## config.mk

```make
export PLATFORM = ihp-sg13g2
export DESIGN_NAME = pong_match_ctrl_flat
export DESIGN_NICKNAME = d
export VERILOG_FILES = /design/src/rtl/pong_pkg.sv /design/src/rtl/pong_match_ctrl_if.sv /design/src/rtl/pong_tick_gen.sv /design/src/rtl/pong_match_ctrl.sv /design/src/flat_wrapper.sv
export SDC_FILE = /design/constraint.sdc
export NUM_CORES = 1
export LEC_CHECK = 0
export ABC_AREA = 1
export BUFFER_PORTS_ARGS = -buffer_cell sg13g2_buf_2
export CORE_UTILIZATION = 61
export CTS_CLUSTER_SIZE = 5
export DETAILED_ROUTE_END_ITERATION = 16
export PLACE_DENSITY_LB_ADDON = 0.25
export SLEW_MARGIN = 20
export SYNTH_ARGS = -nofsm -noshare
export SYNTH_HDL_FRONTEND = slang
export SYNTH_SLANG_ARGS = --single-unit
```

## constraint.sdc

```tcl
create_clock -name clk -period 2.5 [get_ports clk]
set_input_delay 0.375 -clock clk [delete_from_list [all_inputs] [get_ports clk]]
set_output_delay 0.375 -clock clk [all_outputs]
set_load 0.01 [all_outputs]
```

## src/rtl/pong_pkg.sv

```systemverilog
// Shared Pong definitions: match states, screen/paddle geometry and parameter defaults.
package pong_pkg;

   typedef enum logic [2:0] {
      ST_IDLE  = 3'd0,
      ST_SERVE = 3'd1,
      ST_PLAY  = 3'd2,
      ST_POINT = 3'd3,
      ST_OVER  = 3'd4
   } state_e;

   localparam int SCREEN_W  = 32'd640;
   localparam int SCREEN_H  = 32'd480;
   localparam int BALL_SIZE = 32'd10;
   localparam int PADDLE_W  = 32'd10;
   localparam int PADDLE_H  = 32'd60;

   localparam int TICK_DIV_DEF    = 32'd65536;
   localparam int WIN_SCORE_DEF   = 32'd11;
   localparam int SERVE_TICKS_DEF = 32'd60;
   localparam int SCORE_W_DEF     = 32'd4;

   // Paddles may move during SERVE and PLAY; the ball only during PLAY.
   function automatic logic in_rally(input state_e s);
      return (s == ST_SERVE) || (s == ST_PLAY);
   endfunction

endpackage

```

## src/rtl/pong_match_ctrl_if.sv

```systemverilog
// Match controller bus: player/datapath inputs and game-state outputs.
// pause_btn/paused exist only when PONG_PAUSE_EN is defined.
interface pong_match_ctrl_if #(
   parameter int SCORE_W = 4
);
   logic               start;
   logic               miss_left;
   logic               miss_right;
   logic               tick;
   logic               ball_move_en;
   logic               paddle_move_en;
   logic               ball_load;
   logic               serve_dir;
   logic [SCORE_W-1:0] score_left;
   logic [SCORE_W-1:0] score_right;
   logic [2:0]         state;
   logic               winner;
`ifdef PONG_PAUSE_EN
   logic               pause_btn;
   logic               paused;

   modport master (
      input  start, miss_left, miss_right, pause_btn,
      output tick, ball_move_en, paddle_move_en, ball_load, serve_dir,
             score_left, score_right, state, winner, paused
   );
   modport slave (
      output start, miss_left, miss_right, pause_btn,
      input  tick, ball_move_en, paddle_move_en, ball_load, serve_dir,
             score_left, score_right, state, winner, paused
   );
`else
   modport master (
      input  start, miss_left, miss_right,
      output tick, ball_move_en, paddle_move_en, ball_load, serve_dir,
             score_left, score_right, state, winner
   );
   modport slave (
      output start, miss_left, miss_right,
      input  tick, ball_move_en, paddle_move_en, ball_load, serve_dir,
             score_left, score_right, state, winner
   );
`endif
endinterface

```

## src/rtl/pong_tick_gen.sv

```systemverilog
// Movement-tick generator: registered one-cycle pulse every TICK_DIV clk cycles.
module pong_tick_gen #(
   parameter int TICK_DIV = 65536
) (
   input  logic clk,
   input  logic rst,
   output logic tick
);
   localparam int               CNT_W    = $clog2(TICK_DIV);
   localparam logic [CNT_W-1:0] CNT_LAST = CNT_W'(TICK_DIV - 1);

   logic [CNT_W-1:0] cnt_r;
   logic             tick_r;

   // Modulo counter; the pulse is registered on the terminal count.
   always_ff @(posedge clk) begin
      if (rst) begin
         cnt_r  <= '0;
         tick_r <= 1'b0;
      end else begin
         tick_r <= (cnt_r == CNT_LAST);
         if (cnt_r == CNT_LAST) begin
            cnt_r <= '0;
         end else begin
            cnt_r <= cnt_r + CNT_W'(1'b1);
         end
      end
   end

   assign tick = tick_r;

endmodule

```

## src/rtl/pong_match_ctrl.sv

```systemverilog
// Pong match controller: game FSM, scores, serve control and movement enables.
// Optional pause feature enabled by defining PONG_PAUSE_EN.
module pong_match_ctrl
   import pong_pkg::*;
#(
   parameter int TICK_DIV    = TICK_DIV_DEF,
   parameter int SERVE_TICKS = SERVE_TICKS_DEF,
   parameter int WIN_SCORE   = WIN_SCORE_DEF,
   parameter int SCORE_W     = SCORE_W_DEF
) (
   input  logic              clk,
   input  logic              rst,
   pong_match_ctrl_if.master bus
);
   localparam int                 SC_W       = $clog2(SERVE_TICKS + 1);
   localparam logic [SC_W-1:0]    SERVE_LAST = SC_W'(SERVE_TICKS);
   localparam logic [SCORE_W-1:0] WIN_VAL    = SCORE_W'(WIN_SCORE);

   state_e             state_r, state_nx;
   logic [SC_W-1:0]    serve_cnt_r, serve_cnt_nx;
   logic               ball_load_r, ball_load_nx;
   logic               serve_dir_r, serve_dir_nx;
   logic [SCORE_W-1:0] score_l_r, score_l_nx;
   logic [SCORE_W-1:0] score_r_r, score_r_nx;
   logic               winner_r, winner_nx;
   logic               tick_s;
   logic               paused_s;

   pong_tick_gen #(.TICK_DIV(TICK_DIV)) u_tick (
      .clk  (clk),
      .rst  (rst),
      .tick (tick_s)
   );

   // Match state and datapath registers.
   always_ff @(posedge clk) begin
      if (rst) begin
         state_r     <= ST_IDLE;
         serve_cnt_r <= '0;
         ball_load_r <= 1'b0;
         serve_dir_r <= 1'b1;
         score_l_r   <= '0;
         score_r_r   <= '0;
         winner_r    <= 1'b0;
      end else begin
         state_r     <= state_nx;
         serve_cnt_r <= serve_cnt_nx;
         ball_load_r <= ball_load_nx;
         serve_dir_r <= serve_dir_nx;
         score_l_r   <= score_l_nx;
         score_r_r   <= score_r_nx;
         winner_r    <= winner_nx;
      end
   end

   // Next-state logic; every path into SERVE clears the serve counter and requests a recentre.
   always_comb begin
      state_nx     = state_r;
      serve_cnt_nx = serve_cnt_r;
      ball_load_nx = 1'b0;
      serve_dir_nx = serve_dir_r;
      score_l_nx   = score_l_r;
      score_r_nx   = score_r_r;
      winner_nx    = winner_r;
      case (state_r)
         ST_IDLE: begin
            score_l_nx   = '0;
            score_r_nx   = '0;
            serve_dir_nx = 1'b1;
            if (bus.start) begin
               state_nx     = ST_SERVE;
               serve_cnt_nx = '0;
               ball_load_nx = 1'b1;
            end else begin
               state_nx = ST_IDLE;
            end
         end
         ST_SERVE: begin
            if (paused_s) begin
               state_nx = ST_SERVE;
            end else if (serve_cnt_r == SERVE_LAST) begin
               state_nx = ST_PLAY;
            end else if (tick_s) begin
               serve_cnt_nx = serve_cnt_r + SC_W'(1'b1);
            end else begin
               state_nx = ST_SERVE;
            end
         end
         ST_PLAY: begin
            // A double miss replays the point without scoring.
            if (paused_s) begin
               state_nx = ST_PLAY;
            end else if (bus.miss_left && bus.miss_right) begin
               state_nx = ST_POINT;
            end else if (bus.miss_left) begin
               score_r_nx   = score_r_r + SCORE_W'(1'b1);
               serve_dir_nx = 1'b0;
               state_nx     = ST_POINT;
            end else if (bus.miss_right) begin
               score_l_nx   = score_l_r + SCORE_W'(1'b1);
               serve_dir_nx = 1'b1;
               state_nx     = ST_POINT;
            end else begin
               state_nx = ST_PLAY;
            end
         end
         ST_POINT: begin
            if ((score_l_r == WIN_VAL) || (score_r_r == WIN_VAL)) begin
               state_nx  = ST_OVER;
               winner_nx = (score_r_r == WIN_VAL);
            end else begin
               state_nx     = ST_SERVE;
               serve_cnt_nx = '0;
               ball_load_nx = 1'b1;
            end
         end
         ST_OVER: begin
            if (bus.start) begin
               state_nx     = ST_SERVE;
               serve_cnt_nx = '0;
               ball_load_nx = 1'b1;
               serve_dir_nx = 1'b1;
               score_l_nx   = '0;
               score_r_nx   = '0;
            end else begin
               state_nx = ST_OVER;
            end
         end
         default: begin
            state_nx = ST_IDLE;
         end
      endcase
   end

`ifdef PONG_PAUSE_EN
   logic pause_q_r;
   logic paused_r, paused_nx;

   // Pause toggles on a button rising edge during a rally and drops when the rally ends.
   always_comb begin
      paused_nx = paused_r;
      if ((state_nx == ST_IDLE) || (state_nx == ST_POINT) || (state_nx == ST_OVER)) begin
         paused_nx = 1'b0;
      end else if (in_rally(state_r) && bus.pause_btn && !pause_q_r) begin
         paused_nx = !paused_r;
      end else begin
         paused_nx = paused_r;
      end
   end

   // Button sample for edge detection and the pause flag.
   always_ff @(posedge clk) begin
      if (rst) begin
         pause_q_r <= 1'b0;
         paused_r  <= 1'b0;
      end else begin
         pause_q_r <= bus.pause_btn;
         paused_r  <= paused_nx;
      end
   end

   assign paused_s   = paused_r;
   assign bus.paused = paused_r;
`else
   assign paused_s = 1'b0;
`endif

   assign bus.tick           = tick_s;
   assign bus.ball_move_en   = tick_s && (state_r == ST_PLAY) && !paused_s;
   assign bus.paddle_move_en = tick_s && in_rally(state_r) && !paused_s;
   assign bus.ball_load      = ball_load_r;
   assign bus.serve_dir      = serve_dir_r;
   assign bus.score_left     = score_l_r;
   assign bus.score_right    = score_r_r;
   assign bus.state          = state_r;
   assign bus.winner         = winner_r;

endmodule
```

## src/flat_wrapper.sv

```systemverilog
// flat-port wrapper written by rule: the top's interface ports become plain ports
module pong_match_ctrl_flat import pong_pkg::*;
#(
   parameter int TICK_DIV    = TICK_DIV_DEF,
   parameter int SERVE_TICKS = SERVE_TICKS_DEF,
   parameter int WIN_SCORE   = WIN_SCORE_DEF,
   parameter int SCORE_W     = SCORE_W_DEF
)
  (clk, rst, bus_start, bus_miss_left, bus_miss_right, bus_tick, bus_ball_move_en, bus_paddle_move_en, bus_ball_load, bus_serve_dir, bus_score_left, bus_score_right, bus_state, bus_winner);
  pong_match_ctrl_if #(.SCORE_W(SCORE_W)) bus_i ();
  input  logic clk;
  input  logic rst;
  input wire logic [$bits(bus_i.start)-1:0] bus_start;
  input wire logic [$bits(bus_i.miss_left)-1:0] bus_miss_left;
  input wire logic [$bits(bus_i.miss_right)-1:0] bus_miss_right;
  output wire logic [$bits(bus_i.tick)-1:0] bus_tick;
  output wire logic [$bits(bus_i.ball_move_en)-1:0] bus_ball_move_en;
  output wire logic [$bits(bus_i.paddle_move_en)-1:0] bus_paddle_move_en;
  output wire logic [$bits(bus_i.ball_load)-1:0] bus_ball_load;
  output wire logic [$bits(bus_i.serve_dir)-1:0] bus_serve_dir;
  output wire logic [$bits(bus_i.score_left)-1:0] bus_score_left;
  output wire logic [$bits(bus_i.score_right)-1:0] bus_score_right;
  output wire logic [$bits(bus_i.state)-1:0] bus_state;
  output wire logic [$bits(bus_i.winner)-1:0] bus_winner;
  assign bus_i.start = bus_start;
  assign bus_i.miss_left = bus_miss_left;
  assign bus_i.miss_right = bus_miss_right;
  assign bus_tick = bus_i.tick;
  assign bus_ball_move_en = bus_i.ball_move_en;
  assign bus_paddle_move_en = bus_i.paddle_move_en;
  assign bus_ball_load = bus_i.ball_load;
  assign bus_serve_dir = bus_i.serve_dir;
  assign bus_score_left = bus_i.score_left;
  assign bus_score_right = bus_i.score_right;
  assign bus_state = bus_i.state;
  assign bus_winner = bus_i.winner;
  pong_match_ctrl #(.TICK_DIV(TICK_DIV), .SERVE_TICKS(SERVE_TICKS), .WIN_SCORE(WIN_SCORE), .SCORE_W(SCORE_W)) u_core (.clk(clk), .rst(rst), .bus(bus_i));
endmodule
```

Yosys cells after proc, flatten, opt, wreduce, memory -nomap -nowiden
Cells that the tools add are included.
{ "totals": {"ff_bits": 37, "inputBits": 5, "output_inout_bits": 17, "wordCells": 77} }
{ "op_classes": {"add_sub_neg": 4, "eq_ne": 19, "muxes": 30, "n_reduce_logical": 15} }
{ "ops": {"columns": ["cell", "count"], "rows": [
  ["$mux 4", 6],
  ["$mux 6", 4],
  ["$pmux 4 s3", 2],
  ["$mux 3", 6],
  ["$pmux 6 s3", 1],
  ["$add 16x1->16 const B", 1],
  ["$eq 16x16->1 const B", 1],
  ["$ne 2x2->1 const B", 8],
  ["$pmux 3 s5", 1],
  ["$reduce_and 5->1", 2],
  ["$add 4x1->4 const B", 2],
  ["$eq 4x4->1 const B", 2],
  ["$mux 1", 8],
  ["$reduce_and 4->1", 2],
  ["$add 6x1->6 const B", 1],
  ["$eq 3x2->1 const B", 2],
  ["$eq 6x6->1 const B", 1],
  ["$reduce_bool 3->1", 2],
  ["$reduce_or 2->1", 2],
  ["$eq 3x1->1 const B", 1],
  ["$eq 3x3->1 const B", 1],
  ["$logic_and 1x1->1", 3],
  ["$logic_not 3->1", 1],
  ["$ne 3x2->1 const B", 1],
  ["6 further kinds", 7]
]} }

Depth between registers and ports, before layout
Gate-level depths: netlist of the first run.
{ "depth": {"ltp_word": 5, "depth_mapped": 11, "depth_no_buf": 11} }

Cells and area by module
Synthesis of the first run repeated with hierarchy kept, for this count alone.
{ "unflattened": {"cells_unflattened": 250, "hier_area_um2": 3694.1} }
{ "modules_own_cells": {"columns": ["module", "instances", "cells_each", "area_each_um2", "seq_area_each_um2"], "rows": [
  ["pong_match_ctrl", 1, 174, 2278.8, 979.8],
  ["pong_tick_gen", 1, 76, 1415.2, 832.8]
]} }

Worst setup path after synthesis of the first run
OpenSTA, ideal clock, no wires.
{ "synth_path": {"kind": "flip-flop to flip-flop", "from": "register u_core.u_tick.cnt_r[0]", "to": "register u_core.u_tick.cnt_r[4]", "setup_time_ns": 0.118, "arrival_ns": 1.454, "required_time_ns": 2.382, "slack_ns": 0.929, "stages_incl_launch_ff": 11, "path_buffers": 1, "period_less_slack_ns": 1.571, "cell_sequence": "dfrbpq_1 -> nand2_2 -> nor3_2 -> nand4_1 -> nor3_2 -> nand4_1 -> nor3_2 -> nand3_1 -> nand2_2 -> buf_8 -> nor2b_1"} }
{ "synth_between": {"elab_chain_len": 2, "word_cells_on_any_way": 3, "classes_between": "add/sub (1); eq/ne (1); reduce/logical (1)"} }
{ "synth_rtl": {"columns": ["item", "line_no", "text"], "rows": [
  ["start, declared", "pong_tick_gen.sv:12", "logic [CNT_W-1:0] cnt_r;"],
  ["start signal, assigned", "pong_tick_gen.sv:25", "cnt_r <= cnt_r + CNT_W'(1'b1);"],
  ["parallel branches: the longest is 2 deep, another holds $add 16x1->16", null, null]
]} }
Several ways; the timed one is not identified.
A chain may end at the register's enable or synchronous reset.

Final worst setup path of the first run
{ "layout_path": {"from": "register u_core.u_tick.cnt_r[0]", "to": "register u_core.u_tick.cnt_r[2]"} }
Same word-level chain as after synthesis.

==> flow_summary.ini, run 1 <==
[run_status]
status = finished clean

[grt]
grt_antenna_before_repair = 0
gr-usage-all-layers_pct = 6.46
gr-total-overflow = 0
grt_max_degree = 9
grt_pass1_wl_mm = 7.86
first_global_vias = 1394

[floorplanning]
taps = 0
die_w_um = 108
fp.coreArea_mm2 = 0.00493
dieArea_mm2 = 0.0117
initial_core_util_pct = 65.9
ios = 22
dieHeight_um = 108
rows = 18

[timing]
drv_fanout = 0
min_period_ns = 1.85
report.final.setup_viol = 0
max_freq_ghz = 0.542
slew_headroom_pct = 82.2
rsz0062_at_grt = false
finalHoldViolCount = 0
min_period_over_period_pct = 73.9
skew_ns = 0.00538
tightest_slew_ns = 0.445
setup_tns_ns = 0
holdWs_ns = 0.307
slew_violations = 0

[logic_synthesis]
synth_warnings = 1
synth_cell_types = 22
syn_avg_cell_area_um2 = 15.9
syn_inst = 204
synth_area_mm2 = 0.00325
ys_seq_area_share_pct = 55.8
ys_ff_latch = 37

[detailed_routing]
wire_per_inst_um = 17.4
drt-metal2-wl_mm = 2.44
ant_nets = 0
firstDrtPassIters = 4
route.metal3.wl_mm = 2.10
wl_metal4_um = 216
vias = 1430
first_iter_violations = 93
finalWirelength_mm = 4.76
drc_errors = 0
viasPerCell = 5.22

[clocking]
insertion_delay_ns = 0.22
cts_setup_buffers = 0
cts-root-buf = buf_4
cts_sinks = 37
cts_hold_buf = 0
clock_path_buffers = 2
cts.repair.resized = 0
clk_pin_slew_ns = 0.04
cts_tree = built
numCtsBuffers = 9
cts_htree_levels = 3

[critical_path]
cp.arrival_ns = 1.95
crit_fanout = 7
crit_chain = nand2_2, nor3_2, nand4_1, nor3_2, nand4_1, nor3_2, nand3_1, nand2_2, buf_1, nor2b_1
startpoint_type = flip-flop
slowest_stage = nand4_1
max_stage_delay_ns = 0.24
crit_path_end_kind = flip-flop
crit_path_frequent_cell = nor3_2
critical_path_class = flip-flop to flip-flop
worstPathRequired_ns = 2.60

[layout]
diodes = 0
area_growth_syn_to_layout_pct = 18.1
finish.utilization_pct = 77.9
drive_gt1_share_pct = 12.8
final_cell_mix = dfrbpq_1 (37), tiehi (37), inv_1 (31), nor2b_1 (24)
finalNetCount = 278

[hold_path]
min_path_type = input port to flip-flop

[pwr]
p_total_mw = 1.15
ir_worst_vdd_mv = 5.32
leakage_nw = 86.1
powerDensity_mw_per_mm2 = 300

[placed_design]
place_hpwl_mm = 3.57
place_congestion = 0.439
numPortBuffers = 21

[job]
maxCapViolations = 0
worst paths after layout:
kind,start,to,slack [ns],depth (start not counted)
max,u_core.u_tick.cnt_r[0],u_core.u_tick.cnt_r[2],0.65,10
min,rst,u_core.bus.state[0],0.31,2
max reg2reg,u_core.u_tick.cnt_r[0],u_core.u_tick.cnt_r[2],0.65,10
min reg2reg,u_core.bus.winner,u_core.bus.winner,0.31,2
state kept, by name (all words and copies together), names as in the netlist:
register,flops
u_core.u_tick.tick,1
u_core.bus.state,3
u_core.bus.serve_dir,1
u_core.u_tick.cnt_r,16
u_core.bus.winner,1
u_core.serve_cnt_r,6
u_core.bus.score_left,4
u_core.bus.score_right,4
u_core.bus.ball_load,1
cell families after synthesis:
| logic type | share of synthesized area, % |
|---|---|
| AND/OR/NAND/NOR | 26.3 |
| flip-flops | 55.8 |
| buffers and inverters | 5.64 |
| AO/OA/AOI/OAI | 8.04 |
| XOR/XNOR | 4.02 |
| other | 0.223 |
cell usage after synthesis:
| cell type | number | share of area (%) |
|---|---|---|
| nor2b_1 | 24 | 6.7 |
| tiehi | 1 | 0.22 |
| a22oi_1 | 1 | 0.33 |
| nand3_1 | 5 | 1.4 |
| buf_8 | 1 | 0.73 |
| nor2_1 | 21 | 4.7 |
| nand4_1 | 3 | 1.0 |
| nand2_2 | 2 | 0.67 |
| a221oi_1 | 1 | 0.45 |
| nand2_1 | 21 | 4.7 |
| and2_1 | 2 | 0.56 |
| nor3_2 | 3 | 1.5 |
| xor2_1 | 4 | 1.8 |
| nor4_1 | 1 | 0.34 |
| buf_1 | 1 | 0.22 |
| o21ai_1 | 10 | 2.8 |
| xnor2_1 | 5 | 2.2 |
| nand2b_1 | 3 | 0.84 |
| dfrbpq_1 | 37 | 56 |
| nor3_1 | 14 | 3.9 |
| a21oi_1 | 16 | 4.5 |
| inv_1 | 28 | 4.7 |
worst max-delay path: cells and delay by family, from the launching register on:
| family | cells | cell delay [ns] |
|---|---|---|
| buffers and inverters | 1 | 0.14 |
| DFF | 1 | 0.21 |
| and+or+nand+nor | 9 | 1.37 |
final cells by class:
| type | count | area [um2] |
|---|---|---|
| Tie cell | 37 | 269 |
| Clock inverter | 3 | 16.3 |
| Timing Repair Buffer | 24 | 212 |
| Fill cell | 212 | 1090 |
| Sequential cell | 37 | 1810 |
| Clock buffer | 9 | 131 |
| Inverter | 28 | 152 |
| Multi-Input combinational cell | 136 | 1250 |
layer usage:
metal	part of all wire, %	track usage (%)
Metal2	51	16.2
Metal3	44	10.1
Metal4	4.5	0.254
Metal5	0	0
power by group:
group / internal (mW) / switching (mW) / total [mW]
sequential: 0.815 / 0.00567 / 0.820
combinational: 0.0206 / 0.0428 / 0.0634
clock: 0.135 / 0.133 / 0.269
stage by stage:
step,instance area [um2],cells,setup WS [ns]
2_1_floorplan,3510,240,0.929
3_3_place_gp,3690,262,0.792
3_5_place_dp,3690,262,0.674
4_1_cts,3840,274,0.649
5_1_grt,3840,274,0.434
6_report,3840,274,0.653
Power figures use the tool's default switching activity.
==> run 2: changes to the inputs <==
Settings changed: CORE_UTILIZATION 61 to 57.
Clock period 2.5 ns to 1.81 ns, I/O delays scaled along.
==> flow_summary.ini, run 2 (synthesized netlist as in run 1, its figures left out) <==
[run_status]
status = finished clean

[detailed_routing]
drc_errors = 0
vias = 1393
wire_per_inst_um = 17.4
ant_nets = 0
viasPerCell = 4.96
firstDrtPassIters = 4
finalWirelength_mm = 4.89
first_iter_violations = 74

[critical_path]
reg2reg_depth = 10
crit_path_frequent_cell = nor3_2
crit_chain = nand2_2, nor3_2, nand4_1, nor3_2, nand4_1, nor3_2, nand3_1, nand2_2, buf_4, nor2b_1
timing.rr.start = u_core.u_tick.cnt_r[0]
cp.arrival_ns = 1.74
crit_path_end_kind = flip-flop
critical_path_class = flip-flop to flip-flop
path_delay_family = simple AND/OR/NAND/NOR gates
startpoint_type = flip-flop
max_stage_delay_ns = 0.23
crit_fanout = 8
slowest_stage = dfrbpq_1
cp_num_buf_inv = 1
reg2reg_to = u_core.u_tick.cnt_r[1]
worstPathRequired_ns = 1.91
regToRegSetupSlack_ns = 0.17

[placed_design]
place_congestion = 0.439
place_hpwl_mm = 3.70
numPortBuffers = 21
place_area_mm2 = 0.00371

[layout]
reg_top3 = u_core.u_tick.cnt_r x16, u_core.serve_cnt_r x6
regMostFlops = u_core.u_tick.cnt_r
area_growth_syn_to_layout_pct = 19.9
finalNetCount = 285
final_area_mm2 = 0.00390
drive_gt1_share_pct = 12.8
diodes = 0
final_cell_mix = dfrbpq_1 (37), tiehi (37), inv_1 (31), nor2b_1 (24)
largest_reg_flops = 16
finish.utilization_pct = 72.5

[floorplanning]
taps = 0
die_w_um = 111
dieArea_mm2 = 0.0122
initial_core_util_pct = 60.4
rows = 19
ios = 22
dieHeight_um = 111
fp.coreArea_mm2 = 0.00538

[timing]
slew_headroom_pct = 91.7
drv_fanout = 0
setup_tns_ns = 0
skew_ns = 0.00428
tightest_slew_ns = 0.208
min_period_over_period_pct = 90.8
finalHoldViolCount = 0
slew_violations = 0
min_period_ns = 1.64
max_freq_ghz = 0.608
report.final.setup_viol = 0
holdWs_ns = 0.187

[hold_path]
min_to = u_core.u_tick.tick
min_path_type = input port to flip-flop
hold_depth = 2
hold_start = rst

[pwr]
p_total_mw = 1.58
powerDensity_mw_per_mm2 = 406
ir_worst_vdd_mv = 8.41
leakage_nw = 112

[grt]
grt_antenna_before_repair = 0
first_global_vias = 1405
grt_max_degree = 9
gr-total-overflow = 0
grt_pass1_wl_mm = 7.91
gr-usage-all-layers_pct = 5.85

[clocking]
cts_hold_buf = 0
cts-root-buf = buf_4
cts_sinks = 37
cts_htree_levels = 3
insertion_delay_ns = 0.21
numCtsBuffers = 9
clock_path_buffers = 2
cts_tree = built
clk_pin_slew_ns = 0.04

[job]
maxCapViolations = 0
==> run 2: area by class of cell <==
class | count | area (um2)
flip-flops and latches | 37 | 1810
fillers | 246 | 1480
multi-input cells | 136 | 1250
repair buffers | 31 | 270
tie cells | 37 | 269
inverters | 28 | 152
clock buffers | 9 | 131
clock inverters | 3 | 16.3
==> run 2: worst max-delay path by stage <==
stage	to	cells after the start	from
4_1_cts	u_core.u_tick.cnt_r[1]	10	u_core.u_tick.cnt_r[0]
3_5_place_dp	u_core.u_tick.cnt_r[1]	10	u_core.u_tick.cnt_r[0]
5_1_grt	u_core.u_tick.cnt_r[5]	10	u_core.u_tick.cnt_r[0]
6_report	u_core.u_tick.cnt_r[1]	10	u_core.u_tick.cnt_r[0]
2_1_floorplan	u_core.u_tick.cnt_r[4]	10	u_core.u_tick.cnt_r[0]
3_3_place_gp	u_core.u_tick.cnt_r[1]	10	u_core.u_tick.cnt_r[0]
==> run 2: repair_timing <==
item / 4_1_cts / 5_1_grt
resized for setup: 0 / 1
endpoints found under the hold margin: 0 / 0
setup buffers: 0 / 5
endpoints found under the setup margin: 0 / 8
==> run 2: power breakdown <==
part | switching (mW) | internal [mW] | total (mW)
Combinational | 0.0587 | 0.0287 | 0.0875
Sequential | 0.00846 | 1.13 | 1.13
Clock | 0.176 | 0.187 | 0.363
Total | 0.243 | 1.34 | 1.58
==> run 2: stage by stage <==
step | setup slack (ns) | instances
2_1_floorplan | 0.239 | 240
3_3_place_gp | 0.253 | 264
3_5_place_dp | 0.139 | 264
4_1_cts | 0.108 | 276
5_1_grt | -0.0254 | 281
6_report | 0.166 | 281
==> run 2: per-layer routing <==
| metal | wire, um | share of wire, % | track usage (%) |
|---|---|---|---|
| Metal5 | 0 | 0 | 0 |
| Metal4 | 86 | 1.8 | 0 |
| Metal3 | 2000 | 41 | 8.54 |
| Metal2 | 2800 | 57 | 15.8 |
==> run 3: changes to the inputs <==
Settings changed: CORE_ASPECT_RATIO from default to 0.7.
==> flow_summary.ini, run 3 (synthesized netlist as in run 1, its figures left out) <==
[detailed_routing]
drt-metal2-wl_mm = 2.41
first_iter_violations = 55
route.metal3.wl_mm = 2.16
wl_metal4_um = 40
drc_errors = 0
vias = 1424
wire_per_inst_um = 16.5
firstDrtPassIters = 4
viasPerCell = 5.10
ant_nets = 0
finalWirelength_mm = 4.61

[clocking]
clock_path_buffers = 2
cts_setup_buffers = 0
insertion_delay_ns = 0.22
cts_sinks = 37
cts-root-buf = buf_4
cts.repair.resized = 0
cts_hold_buf = 0
cts_tree = built
clk_pin_slew_ns = 0.04
cts_htree_levels = 3
numCtsBuffers = 9

[timing]
finalHoldViolCount = 0
setup_tns_ns = 0
drv_fanout = 0
report.final.setup_viol = 0
min_period_ns = 1.65
slew_violations = 0
min_period_over_period_pct = 91.1
rsz0062_at_grt = false
max_freq_ghz = 0.607
skew_ns = 0.00461
fin_ws_ns = 0.161
tightest_slew_ns = 0.223
slew_headroom_pct = 91.1

[job]
maxCapViolations = 0

[layout]
reg_top3 = u_core.u_tick.cnt_r x16, u_core.serve_cnt_r x6
final_cell_mix = dfrbpq_1 (37), tiehi (37), inv_1 (31), nor2b_1 (24), buf_2 (22)
stdcell_count = 279
largest_reg_flops = 16
drive_gt1_share_pct = 12.9
regMostFlops = u_core.u_tick.cnt_r
finalNetCount = 283
diodes = 0
final_area_mm2 = 0.00388
area_growth_syn_to_layout_pct = 19.3

[grt]
grt_antenna_before_repair = 0
grt_pass1_wl_mm = 7.73
gr-total-overflow = 0
grtUsagemetal3_pct = 9.88
gr-usage-all-layers_pct = 5.75
grt_max_degree = 9
gr-usage-metal2_pct = 13.6
first_global_vias = 1441
top_usage_layer = Metal2
metal4_usage_pct = 0

[critical_path]
crit_fanout = 8
startpoint_type = flip-flop
critical_path_class = flip-flop to flip-flop
regToRegSetupSlack_ns = 0.16
worstPathRequired_ns = 1.91
cp.arrival_ns = 1.75
crit_path_end_kind = flip-flop

[pwr]
p_sw_share_pct = 15.0
leakage_nw = 114
p_total_mw = 1.58
p_clk_share_pct = 22.8
p_switching_uw = 237
p_seq_share_pct = 71.9
powerDensity_mw_per_mm2 = 407
p_comb_share_pct = 5.4
ir_worst_vdd_mv = 2.93
p_int_mw = 1.34

[placed_design]
numPlacedInstances = 265
place_ws_ns = 0.147
place_congestion = 0.438
place_hpwl_mm = 3.70
place_area_mm2 = 0.00371
numPortBuffers = 21

[hold_path]
min_path_type = input port to flip-flop

[floorplanning]
taps = 0
dieHeight_um = 98.2
dieArea_mm2 = 0.0123
ios = 22
initial_core_util_pct = 59.9
fp.coreArea_mm2 = 0.00543
die_w_um = 125
rows = 16

[run_status]
status = finished clean
## run 3: critical path, cell delays in order, from the launching register on
cell and delay, ns:
dfrbpq_1 0.21, nand2_2 0.09, nor3_2 0.11, nand4_1 0.12
buf_2 0.12, nor3_2 0.09, nand4_1 0.15, nor3_2 0.15
nand3_1 0.15, nand2_2 0.11, buf_1 0.18, nor2b_1 0.06
## run 3: layout make-up
type / instances / area, um2
clock buffer: 9 / 131
clock inverter: 3 / 16.3
fill: 257 / 1550
inverter: 28 / 152
multi-input combinational: 136 / 1250
sequential: 37 / 1810
tie: 37 / 269
timing repair buffer: 29 / 250
## run 3: power groups by stage
stage / logic, mW / clock network [mW] / registers, mW
2_1_floorplan: 0.0618 / 0 / 1.15
3_3_place_gp: 0.0822 / 0 / 1.15
3_5_place_dp: 0.0832 / 0 / 1.15
4_1_cts: 0.0836 / 0.373 / 1.13
5_1_grt: 0.0964 / 0.413 / 1.13
6_report: 0.0846 / 0.359 / 1.13
## run 3: path summary, 6_finish.rpt
check,startpoint,to,cells after the start
max,u_core.u_tick.cnt_r[0],u_core.u_tick.cnt_r[0],11
min,rst,u_core.u_tick.tick,2
max reg2reg,u_core.u_tick.cnt_r[0],u_core.u_tick.cnt_r[0],11
min reg2reg,u_core.bus.winner,u_core.bus.winner,2
## run 3: layer usage
layer | vias up | part of all wire (%)
Metal1 | 797 | -
Metal3 | 12 | 47
Metal4 | 0 | 0.87
Metal5 | - | 0
Metal2 | 615 | 52
## run 3: metrics by stage
stage / hold slack (ns) / utilization [%]
final: 0.198 / 71.4
after floorplan: 0.282 / -
after CTS: 0.186 / 71.1
after global routing: 0.177 / 71.4
after global placement: 0.290 / 68.4
after detailed placement: 0.295 / 68.4
